### config.mk
export PLATFORM = asap7
export DESIGN_NAME = button_debounce_flat
export DESIGN_NICKNAME = d
export VERILOG_FILES = /design/src/rtl/button_debounce_if.sv /design/src/rtl/button_debounce.sv /design/src/flat_wrapper.sv
export SDC_FILE = /design/constraint.sdc
export NUM_CORES = 1
export LEC_CHECK = 0
export ABC_AREA = 1
export ABC_CLOCK_PERIOD_IN_PS = 200
export BUFFER_PORTS_ARGS = -buffer_cell BUFx2_ASAP7_75t_R
export CAP_MARGIN = 0
export CORE_MARGIN = 1
export CORE_UTILIZATION = 51
export CORNER = TC
export DETAILED_ROUTE_END_ITERATION = 10
export PLACE_DENSITY = 0.7
export SLEW_MARGIN = 10
export SYNTH_ARGS = -nofsm -noshare
export SYNTH_HDL_FRONTEND = slang
export SYNTH_SLANG_ARGS = --single-unit
### constraint.sdc
# times in ps, capacitances in fF
create_clock -name clk -period 200 [get_ports clk]
set_clock_uncertainty 10 [all_clocks]
set_input_delay 10 -clock clk [delete_from_list [all_inputs] [get_ports clk]]
set_output_delay 10 -clock clk [all_outputs]
set_load 2 [all_outputs]
### src/rtl/button_debounce_if.sv
// Signal bundle between the raw button pad and the button_debounce conditioner.
// slave: the debouncer (samples button_i, drives the conditioned outputs); master: its user.
interface button_debounce_if;
  logic button_i;
  logic btn_level_o;
  logic press_o;
  logic release_o;
  logic long_press_o;

  modport slave (
    input  button_i,
    output btn_level_o,
    output press_o,
    output release_o,
    output long_press_o
  );

  modport master (
    output button_i,
    input  btn_level_o,
    input  press_o,
    input  release_o,
    input  long_press_o
  );
endinterface

### src/rtl/button_debounce.sv
// Synchronise, debounce and edge-detect an active-low mechanical button.
// Define LONG_PRESS_EN to build the long-press detector; otherwise long_press_o is tied low.
module button_debounce #(
  parameter int DEBOUNCE_CYCLES = 16,
  parameter int LONG_CYCLES     = 64
) (
  input  logic          clk,
  input  logic          reset,
  button_debounce_if.slave bus
);

  localparam int MAX_CYCLES = (DEBOUNCE_CYCLES > LONG_CYCLES) ? DEBOUNCE_CYCLES : LONG_CYCLES;
  localparam int CNT_W      = $clog2(MAX_CYCLES + 1);
  localparam logic [CNT_W-1:0] CNT_ONE = CNT_W'(1);
  localparam logic [CNT_W-1:0] DB_LAST = CNT_W'(DEBOUNCE_CYCLES - 1);

  typedef enum logic [1:0] {IDLE, PRESS_CHK, PRESSED, REL_CHK} state_t;

  state_t           state_q, state_d;
  logic [CNT_W-1:0] cnt_q, cnt_d;
  logic             sync1_q, sync2_q;
  logic             btn_s;
  logic             level_q, level_d;
  logic             press_q, press_d;
  logic             release_q, release_d;

  assign btn_s = sync2_q;

  always_ff @(posedge clk or posedge reset) begin
    if (reset) begin
      sync1_q   <= 1'b1;
      sync2_q   <= 1'b1;
      state_q   <= IDLE;
      cnt_q     <= '0;
      level_q   <= 1'b0;
      press_q   <= 1'b0;
      release_q <= 1'b0;
    end else begin
      sync1_q   <= bus.button_i;
      sync2_q   <= sync1_q;
      state_q   <= state_d;
      cnt_q     <= cnt_d;
      level_q   <= level_d;
      press_q   <= press_d;
      release_q <= release_d;
    end
  end

  always_comb begin
    state_d = state_q;
    cnt_d   = cnt_q;
    case (state_q)
      IDLE: begin
        if (!btn_s) begin
          state_d = PRESS_CHK;
          cnt_d   = CNT_ONE;
        end
      end
      PRESS_CHK: begin
        if (btn_s) begin
          state_d = IDLE;
          cnt_d   = '0;
        end else if (cnt_q == DB_LAST) begin
          state_d = PRESSED;
          cnt_d   = '0;
        end else begin
          cnt_d = cnt_q + CNT_ONE;
        end
      end
      PRESSED: begin
        if (btn_s) begin
          state_d = REL_CHK;
          cnt_d   = CNT_ONE;
        end
      end
      REL_CHK: begin
        if (!btn_s) begin
          state_d = PRESSED;
          cnt_d   = '0;
        end else if (cnt_q == DB_LAST) begin
          state_d = IDLE;
          cnt_d   = '0;
        end else begin
          cnt_d = cnt_q + CNT_ONE;
        end
      end
      default: begin
        state_d = IDLE;
        cnt_d   = '0;
      end
    endcase
  end

  // Pulses come from comparing the current state with the registered level,
  // so press/release land in the same cycle the level changes.
  always_comb begin
    level_d   = (state_q == PRESSED) || (state_q == REL_CHK);
    press_d   = (state_q == PRESSED) && !level_q;
    release_d = (state_q == IDLE) && level_q;
  end

  assign bus.btn_level_o = level_q;
  assign bus.press_o     = press_q;
  assign bus.release_o   = release_q;

`ifdef LONG_PRESS_EN
  localparam logic [CNT_W-1:0] LONG_LAST = CNT_W'(LONG_CYCLES);

  logic [CNT_W-1:0] long_cnt_q, long_cnt_d;
  logic             long_done_q, long_done_d;
  logic             long_q, long_d;

  always_ff @(posedge clk or posedge reset) begin
    if (reset) begin
      long_cnt_q  <= '0;
      long_done_q <= 1'b0;
      long_q      <= 1'b0;
    end else begin
      long_cnt_q  <= long_cnt_d;
      long_done_q <= long_done_d;
      long_q      <= long_d;
    end
  end

  // Counter only runs in PRESSED and holds through release bounces; done flag keeps it to one pulse.
  always_comb begin
    long_cnt_d  = long_cnt_q;
    long_done_d = long_done_q;
    long_d      = 1'b0;
    if (state_q == IDLE) begin
      long_cnt_d  = '0;
      long_done_d = 1'b0;
    end else if (state_q == PRESSED) begin
      if (long_cnt_q != LONG_LAST) begin
        long_cnt_d = long_cnt_q + CNT_ONE;
      end else if (!long_done_q) begin
        long_d      = 1'b1;
        long_done_d = 1'b1;
      end
    end
  end

  assign bus.long_press_o = long_q;
`else
  assign bus.long_press_o = 1'b0;
`endif

endmodule

### src/flat_wrapper.sv
// flat-port wrapper written by rule: the top's interface ports become plain ports
module button_debounce_flat 
#(
  parameter int DEBOUNCE_CYCLES = 16,
  parameter int LONG_CYCLES     = 64
)
  (clk, reset, bus_button_i, bus_btn_level_o, bus_press_o, bus_release_o, bus_long_press_o);
  button_debounce_if bus_i ();
  input  logic clk;
  input  logic reset;
  input wire logic [$bits(bus_i.button_i)-1:0] bus_button_i;
  output wire logic [$bits(bus_i.btn_level_o)-1:0] bus_btn_level_o;
  output wire logic [$bits(bus_i.press_o)-1:0] bus_press_o;
  output wire logic [$bits(bus_i.release_o)-1:0] bus_release_o;
  output wire logic [$bits(bus_i.long_press_o)-1:0] bus_long_press_o;
  assign bus_i.button_i = bus_button_i;
  assign bus_btn_level_o = bus_i.btn_level_o;
  assign bus_press_o = bus_i.press_o;
  assign bus_release_o = bus_i.release_o;
  assign bus_long_press_o = bus_i.long_press_o;
  button_debounce #(.DEBOUNCE_CYCLES(DEBOUNCE_CYCLES), .LONG_CYCLES(LONG_CYCLES)) u_core (.clk(clk), .reset(reset), .bus(bus_i));
endmodule
Yosys cells after proc, flatten, opt, wreduce, memory -nomap -nowiden
Index checks and enable logic that the tools add are counted.
{"block": "op_classes", "n_addsub": 1, "mul": 0, "div_mod_pow": 0, "order_cmp": 0, "eq_ne": 8, "shifts": 0, "n_mux": 13, "bitwise": 0, "reduce_logical": 7}
{"op": "7-bit 2-to-1 mux", "n": 5}
{"op": "7-bit case mux with 4 select lines", "n": 1}
{"op": "2-bit 2-to-1 mux", "n": 6}
{"op": "2-bit case mux with 4 select lines", "n": 1}
{"op": "7-bit by 1-bit adder with 7-bit output, second input constant", "n": 1}
{"op": "7-bit by 4-bit == test with 1-bit output, second input constant", "n": 1}
{"op": "2-bit == test, second input constant", "n": 2}
{"op": "4-bit AND reduction", "n": 1}
{"op": "3-bit by 1-bit != test with 1-bit output, second input constant", "n": 1}
{"op": "3-bit != test, second input constant", "n": 1}
{"op": "2-bit by 1-bit == test with 1-bit output, second input constant", "n": 1}
{"op": "1-bit logical AND", "n": 2}
{"op": "2-bit logical NOT", "n": 1}
{"op": "2-bit by 1-bit != test with 1-bit output, second input constant", "n": 1}
{"op": "2-bit != test, second input constant", "n": 1}
{"op": "2-bit AND reduction", "n": 1}
{"op": "1-bit logical NOT", "n": 1}
{"op": "1-bit logical OR", "n": 1}
{"block": "totals", "register_bits": 14, "latchBits": 0, "ram_bits": 0, "mem_bits_ro": 0, "input_bits": 3, "output_inout_bits": 4, "word_cells": 36, "n_memories": 0}

Logic depth before layout (Yosys ltp)
Gate-level depths: netlist of the first run.
{"block": "logic_depth", "ltp_word": 4, "mapped_depth": 5, "depth_no_buf": 5}

Worst setup path after synthesis of the first run
No wires, ideal clock.
{"block": "synth_path", "path_type": "reg-to-reg", "from": "register u_core.cnt_q[0]", "to": "register u_core.cnt_q[5]", "arrival_ps": 181.8, "t_required_ps": 166.7, "setup_slack_ps": -15.1, "path_stages_with_launch": 6, "synth_period_minus_slack_ps": 215.1, "path_cell_list": "DFFASRHQNx1 NOR2x2 NAND2x2 NOR2x2 OR2x6 OAI21x1"}
{"block": "synth_via", "elab_chain_cells": 4}
{"element": "start: declaration", "line": "button_debounce.sv:20", "rtl": "logic [CNT_W-1:0] cnt_q, cnt_d;"}
{"element": "start signal: assignment", "line": "button_debounce.sv:42", "rtl": "cnt_q <= cnt_d;"}
{"element": "7-bit by 1-bit adder with 7-bit output / 7-bit by 4-bit == test with 1-bit output (equally long branches)"}
{"element": "7-bit 2-to-1 mux (*)", "line": "button_debounce.sv:63, button_debounce.sv:80"}
{"element": "7-bit 2-to-1 mux (on tied branches)", "line": "button_debounce.sv:77, button_debounce.sv:60"}
{"element": "7-bit case mux with 4 select lines (*)", "line": "button_debounce.sv:52", "rtl": "case (state_q)"}
Mark *: on every way between the ends. The rest lies on a longest branch, timed or not.
A chain may end at the register's enable or synchronous reset.

Final worst setup path of the first run
{"block": "layout_path", "from": "register u_core.cnt_q[2]", "to": "register u_core.cnt_q[5]"}
Same word-level chain as after synthesis.

==> results of run 1 <==
[through the flow]
stage | TNS, ps | worst slack (ps) | instances
2_1_floorplan | -42.5 | -12.0 | 79
3_3_place_gp | -2.66 | -2.07 | 129
3_5_place_dp | -16.0 | -6.52 | 129
4_1_cts | -16.6 | -4.94 | 139
5_1_grt | -64.7 | -14.4 | 139
6_report | -40.8 | -11.0 | 139
[kinds of logic (layout without fill, tap and decap cells)]
family	count (synthesis)	in the layout	synth area share, %
and+or+nand+nor	21	21	24.0
DFF	14	14	49.6
buffers and inverters	13	41	5.72
AOI/OAI and AO/OA	10	10	10.9
xor gates and xnor gates	6	6	8.99
other	2	15	0.817
[area by class of cell]
class | instances | area, sq um | area share, %
Timing Repair Buffer | 25 | 2.10 | 14.3
Clock buffer | 4 | 0.394 | 2.68
Inverter | 12 | 0.554 | 3.77
Multi-Input combinational cell | 37 | 4.75 | 32.3
Tap cell | 32 | 0.933 | 6.35
Tie cell | 15 | 0.656 | 4.46
Sequential cell | 14 | 5.31 | 36.1
[worst reg2reg max path, delay by kind of cell (launching register included)]
family | cells | stage delay [ps]
AO/OA/AOI/OAI | 1 | 12
AND/OR/NAND/NOR | 4 | 104
flip-flops | 1 | 68
[path summary, 6_finish.rpt]
| check | from | depth (start not counted) | slack [ps] | endpoint |
|---|---|---|---|---|
| worst max register to register | u_core.cnt_q[2] | 5 | -11 | u_core.cnt_q[5] |
| max in group asynchronous | reset | 4 | 104 | u_core.sync1_q |
| worst min register to register | u_core.sync1_q | 1 | 37 | u_core.btn_s |
| worst min-delay path | bus_button_i | 4 | 6 | u_core.sync1_q |
| worst max-delay path | u_core.cnt_q[2] | 5 | -11 | u_core.cnt_q[5] |
| min in group asynchronous | reset | 4 | 15 | u_core.cnt_q[4] |
[placed cells by master, fill, tap and decap left out, drive strengths merged]
master and count:
NAND2 8, XOR2 4, TIEHI 14, NOR2 6
XNOR2 2, OAI22 1, OR2 1, OR3 1
AND3 2, AOI21 3, INV 12, TIELO 1
BUF 29, DFFASRHQN 14, NAND3 3, AO21 1
OAI21 5
[state kept, by name, summed over array words and instances (netlist names)]
signal / count
u_core.state_q: 2
u_core.bus.press_o: 1
u_core.bus.release_o: 1
u_core.bus.btn_level_o: 1
u_core.cnt_q: 7
u_core.sync1_q: 1
u_core.btn_s: 1
[power breakdown]
| group | leakage (nW) | internal [mW] | total [mW] | switching, mW |
|---|---|---|---|---|
| clock network | 0.443 | 0.0321 | 0.0589 | 0.0269 |
| registers | 2.14 | 0.0553 | 0.0580 | 0.00276 |
| logic | 8.75 | 0.0132 | 0.0285 | 0.0153 |
| total | 11.3 | 0.101 | 0.145 | 0.0449 |
[what timing repair did]
action,CTS,global route
setup endpoints to repair,4,7
pin swaps,6,4
endpoints found under the hold margin,15,0
hold buffers,5,0
gates resized for setup,0,1
setup buffers,1,0
[per-layer routing]
metal / up-vias / GRT usage [%] / part of all wire (%) / routed length (um)
M4: 7 / 1.88 / 7.0 / 11
M5: 0 / 2.54 / 2.5 / 4
M2: 363 / 10.2 / 37 / 58
M3: 33 / 10.6 / 53 / 83
M1: 266 / - / - / -
M6: 0 / 0 / 0 / 0
M7: - / 0 / 0 / 0
==> flow_metrics.py, run 1 <==
metrics = {
    "timing": {
        "period_minus_slack_ps": 211,
        "rsz0062_at_grt": "true",
        "hold_ws_ps": 6.01,
        "period_share_pct": 105,
        "drv_slew": 0,
        "setup_violations": 6,
        "final_hold_viol_count": 0,
        "worstMarginPinSlew_ps": 123,
        "fmax_mhz": 4740,
        "max_slew_margin_pct": 61.7,
        "worst_slack_ps": -11.0,
    },
    "grt": {
        "grt_overflow": 0,
        "track_usage_pct": 5.16,
        "grt_pass1_wl_um": 273,
        "grt_max_degree": 15,
        "grt_pass1_vias": 660,
    },
    "synthesis": {
        "syn_inst": 66,
        "async_flop_share_pct": 100,
        "ys_warn_count": 1,
        "syn_area_per_cell_sq_um": 0.162,
        "yosysSeqAreaShare_pct": 49.6,
        "synth_top_area_cell": "DFFASRHQNx1",
        "synth_most_common_cell": "DFFASRHQNx1",
        "synth_cell_types": 21,
        "syn_area_sq_um": 10.7,
        "synth_area_leaders": "DFFASRHQNx1 (50%), XOR2x2 (6.0%), OAI21x1 (5.4%)",
        "ys.flop_type": "DFFASRHQNx1",
        "synth-seq-cells": 14,
        "synth_common_cells": "DFFASRHQNx1 (14), INVx1 (11), NAND2x1 (6)",
        "synth_top_area_share_pct": 49.6,
    },
    "finish": {
        "fin_area_sq_um": 14.7,
        "antenna-diode-count": 0,
        "utilization_pct": 75.0,
        "area_growth_pct": 37.3,
        "drive_gt1_share_pct": 42.1,
        "fin_nets": 111,
        "final.fill_count": 99,
    },
    "power": {
        "power.density_mw_per_mm2": 9900,
        "p_leak_nw": 11.3,
        "peakVddDrop_uv": 3310,
        "finalPower_mw": 0.145,
    },
    "outcome": {
        "violations": "negative setup slack",
        "status": "finished with violations",
    },
    "setup_path": {
        "max_stage_delay_ps": 68,
        "cp_top_family": "simple AND/OR/NAND/NOR gates",
        "critPathBufInv": 0,
        "cp-end-kind": "register",
        "worst_path_max_delay_cell": "DFFASRHQNx1",
        "path_class": "reg -> reg",
        "crit_path_start_kind": "register",
        "worstPathCellList": "NOR2x1, NAND2x2, NOR2x2, OR2x6, OAI21x1",
        "arrival_ps": 226,
        "worstPathMaxFanout": 4,
        "crit_required_ps": 215,
    },
    "cts": {
        "htreeDepth": 1,
        "cts_tree": "done",
        "cts-root-buf": "BUFx2",
        "clkSinkCount": 14,
        "clock_latency_ps": 42,
        "path_clk_slew_ps": 26,
        "cts_buffers": 3,
        "clock_path_buffers": 2,
    },
    "die": {
        "dieArea_sq_um": 43.3,
        "die_y_um": 6.58,
        "die_x_um": 6.58,
        "core_area_sq_um": 19.6,
        "ioPinCount": 7,
        "num_rows": 16,
        "start_util_pct": 54.6,
    },
    "routing": {
        "post_drt_wl_per_cell_um": 1.13,
        "vias_per_cell": 4.81,
        "post-route-drc-count": 0,
        "drtIter0Drc": 0,
        "drtPass1Iterations": 1,
        "routed_wl_um": 157,
        "routed-via-count": 669,
        "postRouteAntennaNets": 0,
    },
    "placed_design": {
        "port_buffers": 5,
        "dpl-instance-area_sq_um": 13.7,
        "gp_congestion": 0.478,
        "hpwlAfterDp_um": 117,
    },
    "min_path": {
        "hp-class": "in -> reg",
    },
    "run": {
        "drv_cap": 0,
    },
}
Note: power is estimated with default switching activity, not from simulation.
==> inputs of run 2 (changes only) <==
Settings changed: ABC_AREA 1 to unset, CELL_PAD_IN_SITES_DETAIL_PLACEMENT set to 1, CELL_PAD_IN_SITES_GLOBAL_PLACEMENT set to 1, CORE_UTILIZATION 51 to 41.
==> flow_metrics.py, run 2 <==
metrics = {
    "synthesis": {
        "yosysSeqAreaShare_pct": 54.3,
        "synth_area_leaders": "DFFASRHQNx1 (54%), INVx1 (5.8%), AO21x1 (5.4%)",
        "synth_top_area_share_pct": 54.3,
        "syn_area_per_cell_sq_um": 0.146,
        "ys.flop_type": "DFFASRHQNx1",
        "syn_area_sq_um": 9.77,
        "synth_common_cells": "DFFASRHQNx1 (14), INVx1 (13), AO21x1 (6)",
        "syn_inst": 67,
        "synth-seq-cells": 14,
        "synth_cell_types": 23,
        "synth_top_area_cell": "DFFASRHQNx1",
        "synth_most_common_cell": "DFFASRHQNx1",
        "ys_warn_count": 1,
        "async_flop_share_pct": 100,
    },
    "setup_path": {
        "worst_path_max_delay_cell": "DFFASRHQNx1",
        "arrival_ps": 242,
        "worstReg2RegEnd": "u_core.cnt_q[6]",
        "worstPathMaxFanout": 7,
        "crit_required_ps": 218,
        "path_class": "reg -> reg",
        "r2r-start": "u_core.state_q[1]",
        "worstPathCellList": "XNOR2x2, AND2x4, AND5x2, AO21x2",
        "reg2reg_slack_ps": -24,
        "ff2ff_path_depth": 4,
        "cp-end-kind": "register",
        "max_stage_delay_ps": 76,
        "crit_path_start_kind": "register",
    },
    "placed_design": {
        "dp_slack_ps": -33.3,
        "gp_congestion": 0.497,
        "dp.cells": 127,
        "port_buffers": 5,
        "hpwlAfterDp_um": 144,
    },
    "finish": {
        "drive_gt1_share_pct": 37.0,
        "instances_no_fill": 142,
        "regMostFlops": "u_core.cnt_q",
        "fin_nets": 113,
        "utilization_pct": 63.0,
        "area_growth_pct": 42.2,
        "layout_commonest_cell": "BUFx3",
        "antenna-diode-count": 0,
        "mostFrequentLayoutCells": "BUFx3 (16), DFFASRHQNx1 (14), TIEHIx1 (14), INVx1 (13), BUFx2 (13)",
        "largest_register_ffs": 7,
        "final.fill_count": 184,
        "reg.largest.list": "u_core.cnt_q x7, u_core.state_q x2",
    },
    "routing": {
        "post_drt_wl_per_cell_um": 1.37,
        "post-route-drc-count": 0,
        "routed-via-count": 774,
        "drtPass1Iterations": 1,
        "drt-m2-wl_um": 68,
        "routed_wl_um": 195,
        "drtIter0Drc": 0,
        "postRouteAntennaNets": 0,
        "m4_length_um": 17,
        "vias_per_cell": 5.45,
        "dr_wl_m3_um": 104,
    },
    "cts": {
        "clkSinkCount": 14,
        "cts_tree": "done",
        "cts-root-buf": "BUFx2",
        "clock_latency_ps": 42,
        "path_clk_slew_ps": 24,
        "htreeDepth": 1,
        "cts_buffers": 3,
        "clock_path_buffers": 2,
    },
    "timing": {
        "period_share_pct": 112,
        "period_minus_slack_ps": 224,
        "hold_ws_ps": 7.07,
        "worstMarginPinSlew_ps": 123,
        "rsz0062_at_grt": "true",
        "final_hold_viol_count": 0,
        "setup_violations": 8,
        "fmax_mhz": 4470,
        "worst_slack_ps": -23.7,
        "drv_slew": 0,
        "max_slew_margin_pct": 61.4,
    },
    "min_path": {
        "min_to": "u_core.sync1_q",
        "min_from": "bus_button_i",
        "hp-class": "in -> reg",
        "whs_path_depth": 4,
    },
    "grt": {
        "grt_overflow": 0,
        "track_usage_pct": 5.52,
        "grt_pass1_vias": 756,
        "grt_max_degree": 15,
        "grt_pass1_wl_um": 331,
    },
    "power": {
        "finalPower_mw": 0.127,
        "p_leak_nw": 10.4,
        "peakVddDrop_uv": 2450,
        "power.density_mw_per_mm2": 9110,
    },
    "die": {
        "num_rows": 17,
        "dieArea_sq_um": 47.3,
        "core_area_sq_um": 22.1,
        "start_util_pct": 44.3,
        "die_x_um": 6.88,
        "ioPinCount": 7,
        "die_y_um": 6.88,
    },
    "run": {
        "drv_cap": 0,
    },
    "outcome": {
        "status": "finished with violations",
        "violations": "negative setup slack",
    },
}
==> run 2: cell count changes after synthesis, moves of 3 or more <==
cell     before  now
AO21x1        1    6
AND2x2        0    3
AOI21x1       3    0
NOR2x2        3    0
OAI21x1       5    2
XOR2x2        4    1
==> run 2: worst max-delay path, delay by kind of cell, from the launching register on <==
kind	cells	cell delay (ps)
AOI/OAI and AO/OA	1	17
DFF	1	76
xor gates and xnor gates	1	38
and+or+nand+nor	2	67
==> run 2: report_power, final <==
part	internal [mW]	leakage [nW]	switching, mW
registers	0.0547	2.13	0.00231
clock network	0.0156	0.205	0.0250
logic	0.0151	8.03	0.0139
total	0.0854	10.4	0.0413
==> run 2: how the worst max path moves through the flow <==
stage	from	endpoint	slack [ps]	cells past startpoint
after floorplan	u_core.cnt_q[1]	u_core.state_q[1]	-28	4
after global placement	u_core.cnt_q[1]	u_core.state_q[1]	-27	4
after detailed placement	u_core.cnt_q[1]	u_core.state_q[1]	-33	4
after CTS	u_core.cnt_q[2]	u_core.state_q[1]	-21	4
after global routing	u_core.cnt_q[2]	u_core.state_q[1]	-28	4
final	u_core.state_q[1]	u_core.cnt_q[6]	-24	4
==> run 2: layer usage <==
| metal | vias up | part of all wire (%) | GRT usage (%) |
|---|---|---|---|
| M5 | 0 | 2.1 | 2.19 |
| M1 | 283 | - | - |
| M4 | 6 | 8.7 | 1.97 |
| M7 | - | 0 | 0 |
| M2 | 441 | 35 | 10.1 |
| M6 | 0 | 0 | 0 |
| M3 | 44 | 53 | 12.4 |
==> run 2: final cells by class <==
cell class                 count  area (sq um)  share of cell area [%]
tap                           34         0.991                    7.14
tie                           15         0.656                    4.72
sequential                    14          5.31                    38.2
inverter                      13         0.569                    4.09
timing repair buffer          27          2.27                    16.4
clock buffer                   3         0.219                    1.57
multi-input combinational     36          3.88                    27.9
==> run 2: logic make-up (layout without fill, tap and decap cells) <==
logic type	count (synthesis)	after routing	share of synthesized area [%]
compound gates	11	11	11.0
xor+xnor	3	3	4.93
buf+inv	15	43	8.06
flops	14	14	54.3
other cells	2	15	0.896
simple gates	22	22	20.7
==> run 2: metrics by stage <==
stage / area, sq um / TNS [ps]
global placement: 12.5 / -132
CTS: 13.7 / -117
finish: 13.9 / -132
global route: 13.9 / -164
floorplan: 10.4 / -92.3
detailed placement: 12.5 / -164
==> run 2: timing repair <==
item	4_1_cts	5_1_grt
hold buffers	5	0
pin swaps	3	2
hold endpoints to repair	15	0
endpoints found under the setup margin	8	8
gates cloned	0	0
resized for setup	2	0
setup buffers	5	2
==> inputs of run 3 (changes only) <==
Settings changed: CELL_PAD_IN_SITES_GLOBAL_PLACEMENT 1 to 2, CORE_UTILIZATION 41 to 35, HOLD_SLACK_MARGIN set to 2.0.
==> flow_metrics.py, run 3 (synthesized netlist as in run 2, its figures left out) <==
metrics = {
    "power": {
        "p_leak_nw": 10.6,
        "power.density_mw_per_mm2": 10500,
        "peakVddDrop_uv": 3820,
    },
    "timing": {
        "worstMarginPinSlew_ps": 123,
        "final_hold_viol_count": 0,
        "rsz0062_at_grt": "true",
        "drv_slew": 0,
        "worst_slack_ps": -20.8,
        "period_share_pct": 110,
        "period_minus_slack_ps": 221,
        "fmax_mhz": 4530,
        "max_slew_margin_pct": 61.5,
        "setup_violations": 7,
    },
    "grt": {
        "grt_pass1_wl_um": 305,
        "grt_max_degree": 15,
        "track_usage_pct": 4.75,
        "grt_overflow": 0,
        "grt_pass1_vias": 709,
    },
    "placed_design": {
        "port_buffers": 5,
        "hpwlAfterDp_um": 137,
        "dpl-instance-area_sq_um": 12.7,
        "dp_slack_ps": -18.3,
        "gp_congestion": 0.484,
    },
    "run": {
        "drv_cap": 0,
    },
    "die": {
        "num_rows": 19,
        "dieArea_sq_um": 53.0,
        "die_y_um": 7.28,
        "die_x_um": 7.28,
        "ioPinCount": 7,
        "core_area_sq_um": 26.9,
        "start_util_pct": 36.4,
    },
    "setup_path": {
        "cp_top_family": "simple AND/OR/NAND/NOR gates",
        "critPathBufInv": 0,
        "cp-end-kind": "register",
        "crit_path_start_kind": "register",
        "path_class": "reg -> reg",
        "path_common_cell": "OR4x1",
        "worstPathMaxFanout": 3,
        "worst_path_max_delay_cell": "DFFASRHQNx1",
        "max_stage_delay_ps": 69,
        "crit_required_ps": 216,
        "worstPathCellList": "OR4x1, OR4x1, NAND2x1, OA21x2",
        "arrival_ps": 237,
    },
    "routing": {
        "postRouteAntennaNets": 0,
        "routed_wl_um": 186,
        "post_drt_wl_per_cell_um": 1.25,
        "drtPass1Iterations": 3,
        "drtIter0Drc": 19,
        "vias_per_cell": 4.85,
        "post-route-drc-count": 0,
        "routed-via-count": 722,
    },
    "finish": {
        "utilization_pct": 53.2,
        "mostFrequentLayoutCells": "BUFx3 (17), DFFASRHQNx1 (14), TIEHIx1 (14), INVx1 (13), BUFx2 (13)",
        "multi_input_area_sq_um": 3.76,
        "antenna-diode-count": 0,
        "layout_commonest_cell": "BUFx3",
        "fin_nets": 115,
        "reg.largest.list": "u_core.cnt_q x7, u_core.state_q x2",
        "fin_area_sq_um": 14.3,
        "seq_area_sq_um": 5.31,
        "final.fill_count": 198,
        "drive_gt1_share_pct": 37.8,
        "regMostFlops": "u_core.cnt_q",
        "area_growth_pct": 46.4,
        "largest_register_ffs": 7,
    },
    "cts": {
        "cts_buffers": 3,
        "htreeDepth": 1,
        "cts_tree": "done",
        "clock_path_buffers": 2,
        "clkSinkCount": 14,
        "clock_latency_ps": 42,
        "cts-root-buf": "BUFx2",
        "path_clk_slew_ps": 26,
    },
    "min_path": {
        "hp-class": "in -> reg",
    },
    "outcome": {
        "status": "finished with violations",
        "violations": "negative setup slack",
    },
}
==> run 3: final timing paths <==
check                                     start           endpoint  slack [ps]  cells after the start
worst min register to register   u_core.sync1_q       u_core.btn_s          38                      1
max in group asynchronous                 reset       u_core.btn_s         106                      4
worst max-delay path            u_core.cnt_q[2]  u_core.state_q[1]         -21                      4
min in group asynchronous                 reset  u_core.state_q[1]          15                      4
worst min-delay path               bus_button_i     u_core.sync1_q           6                      4
worst max register to register  u_core.cnt_q[2]  u_core.state_q[1]         -21                      4
==> run 3: worst register-to-register path: cells and delay by family, from the launching register on <==
family	cells	stage delay, ps
AOI/OAI and AO/OA	1	22
DFF	1	69
and+or+nand+nor	3	104
==> run 3: layer usage <==
| layer | GRT usage [%] | wire length (um) |
|---|---|---|
| M5 | 1.58 | 3 |
| M3 | 9.99 | 97 |
| M6 | 0 | 0 |
| M4 | 1.95 | 15 |
| M7 | 0 | 0 |
| M2 | 9.71 | 69 |
==> run 3: timing repair <==
action | 4_1_cts | 5_1_grt
endpoints found under the hold margin | 15 | 0
setup endpoints to repair | 7 | 8
hold buffers | 5 | 0
setup buffers | 5 | 3
pin swaps | 5 | 7
resized for setup | 4 | 0
==> run 3: report_power, final <==
group	total (mW)	internal (mW)	switching, mW
sequential	0.0569	0.0547	0.00223
combinational	0.0344	0.0193	0.0151
clock	0.0587	0.0321	0.0267
==> run 3: area by class of cell <==
type                    instances  share of cell area [%]
inverters                      13                    3.98
multi-input cells              36                    26.3
clock buffers                   4                    2.75
well taps                      38                    7.75
repair buffers                 29                    17.5
tie cells                      15                    4.59
flip-flops and latches         14                    37.1
==> run 3: stage by stage <==
| stage | TNS (ps) | power [mW] | hold WS (ps) | cells |
|---|---|---|---|---|
| after CTS | -89.6 | 0.149 | 4.84 | 146 |
| after detailed placement | -81.9 | 0.0829 | 5.87 | 132 |
| after floorplan | -92.3 | 0.0773 | -10.4 | 80 |
| after global placement | -71.1 | 0.0825 | 5.61 | 132 |
| after global routing | -130 | 0.156 | 3.33 | 149 |
| final | -88.3 | 0.150 | 5.92 | 149 |
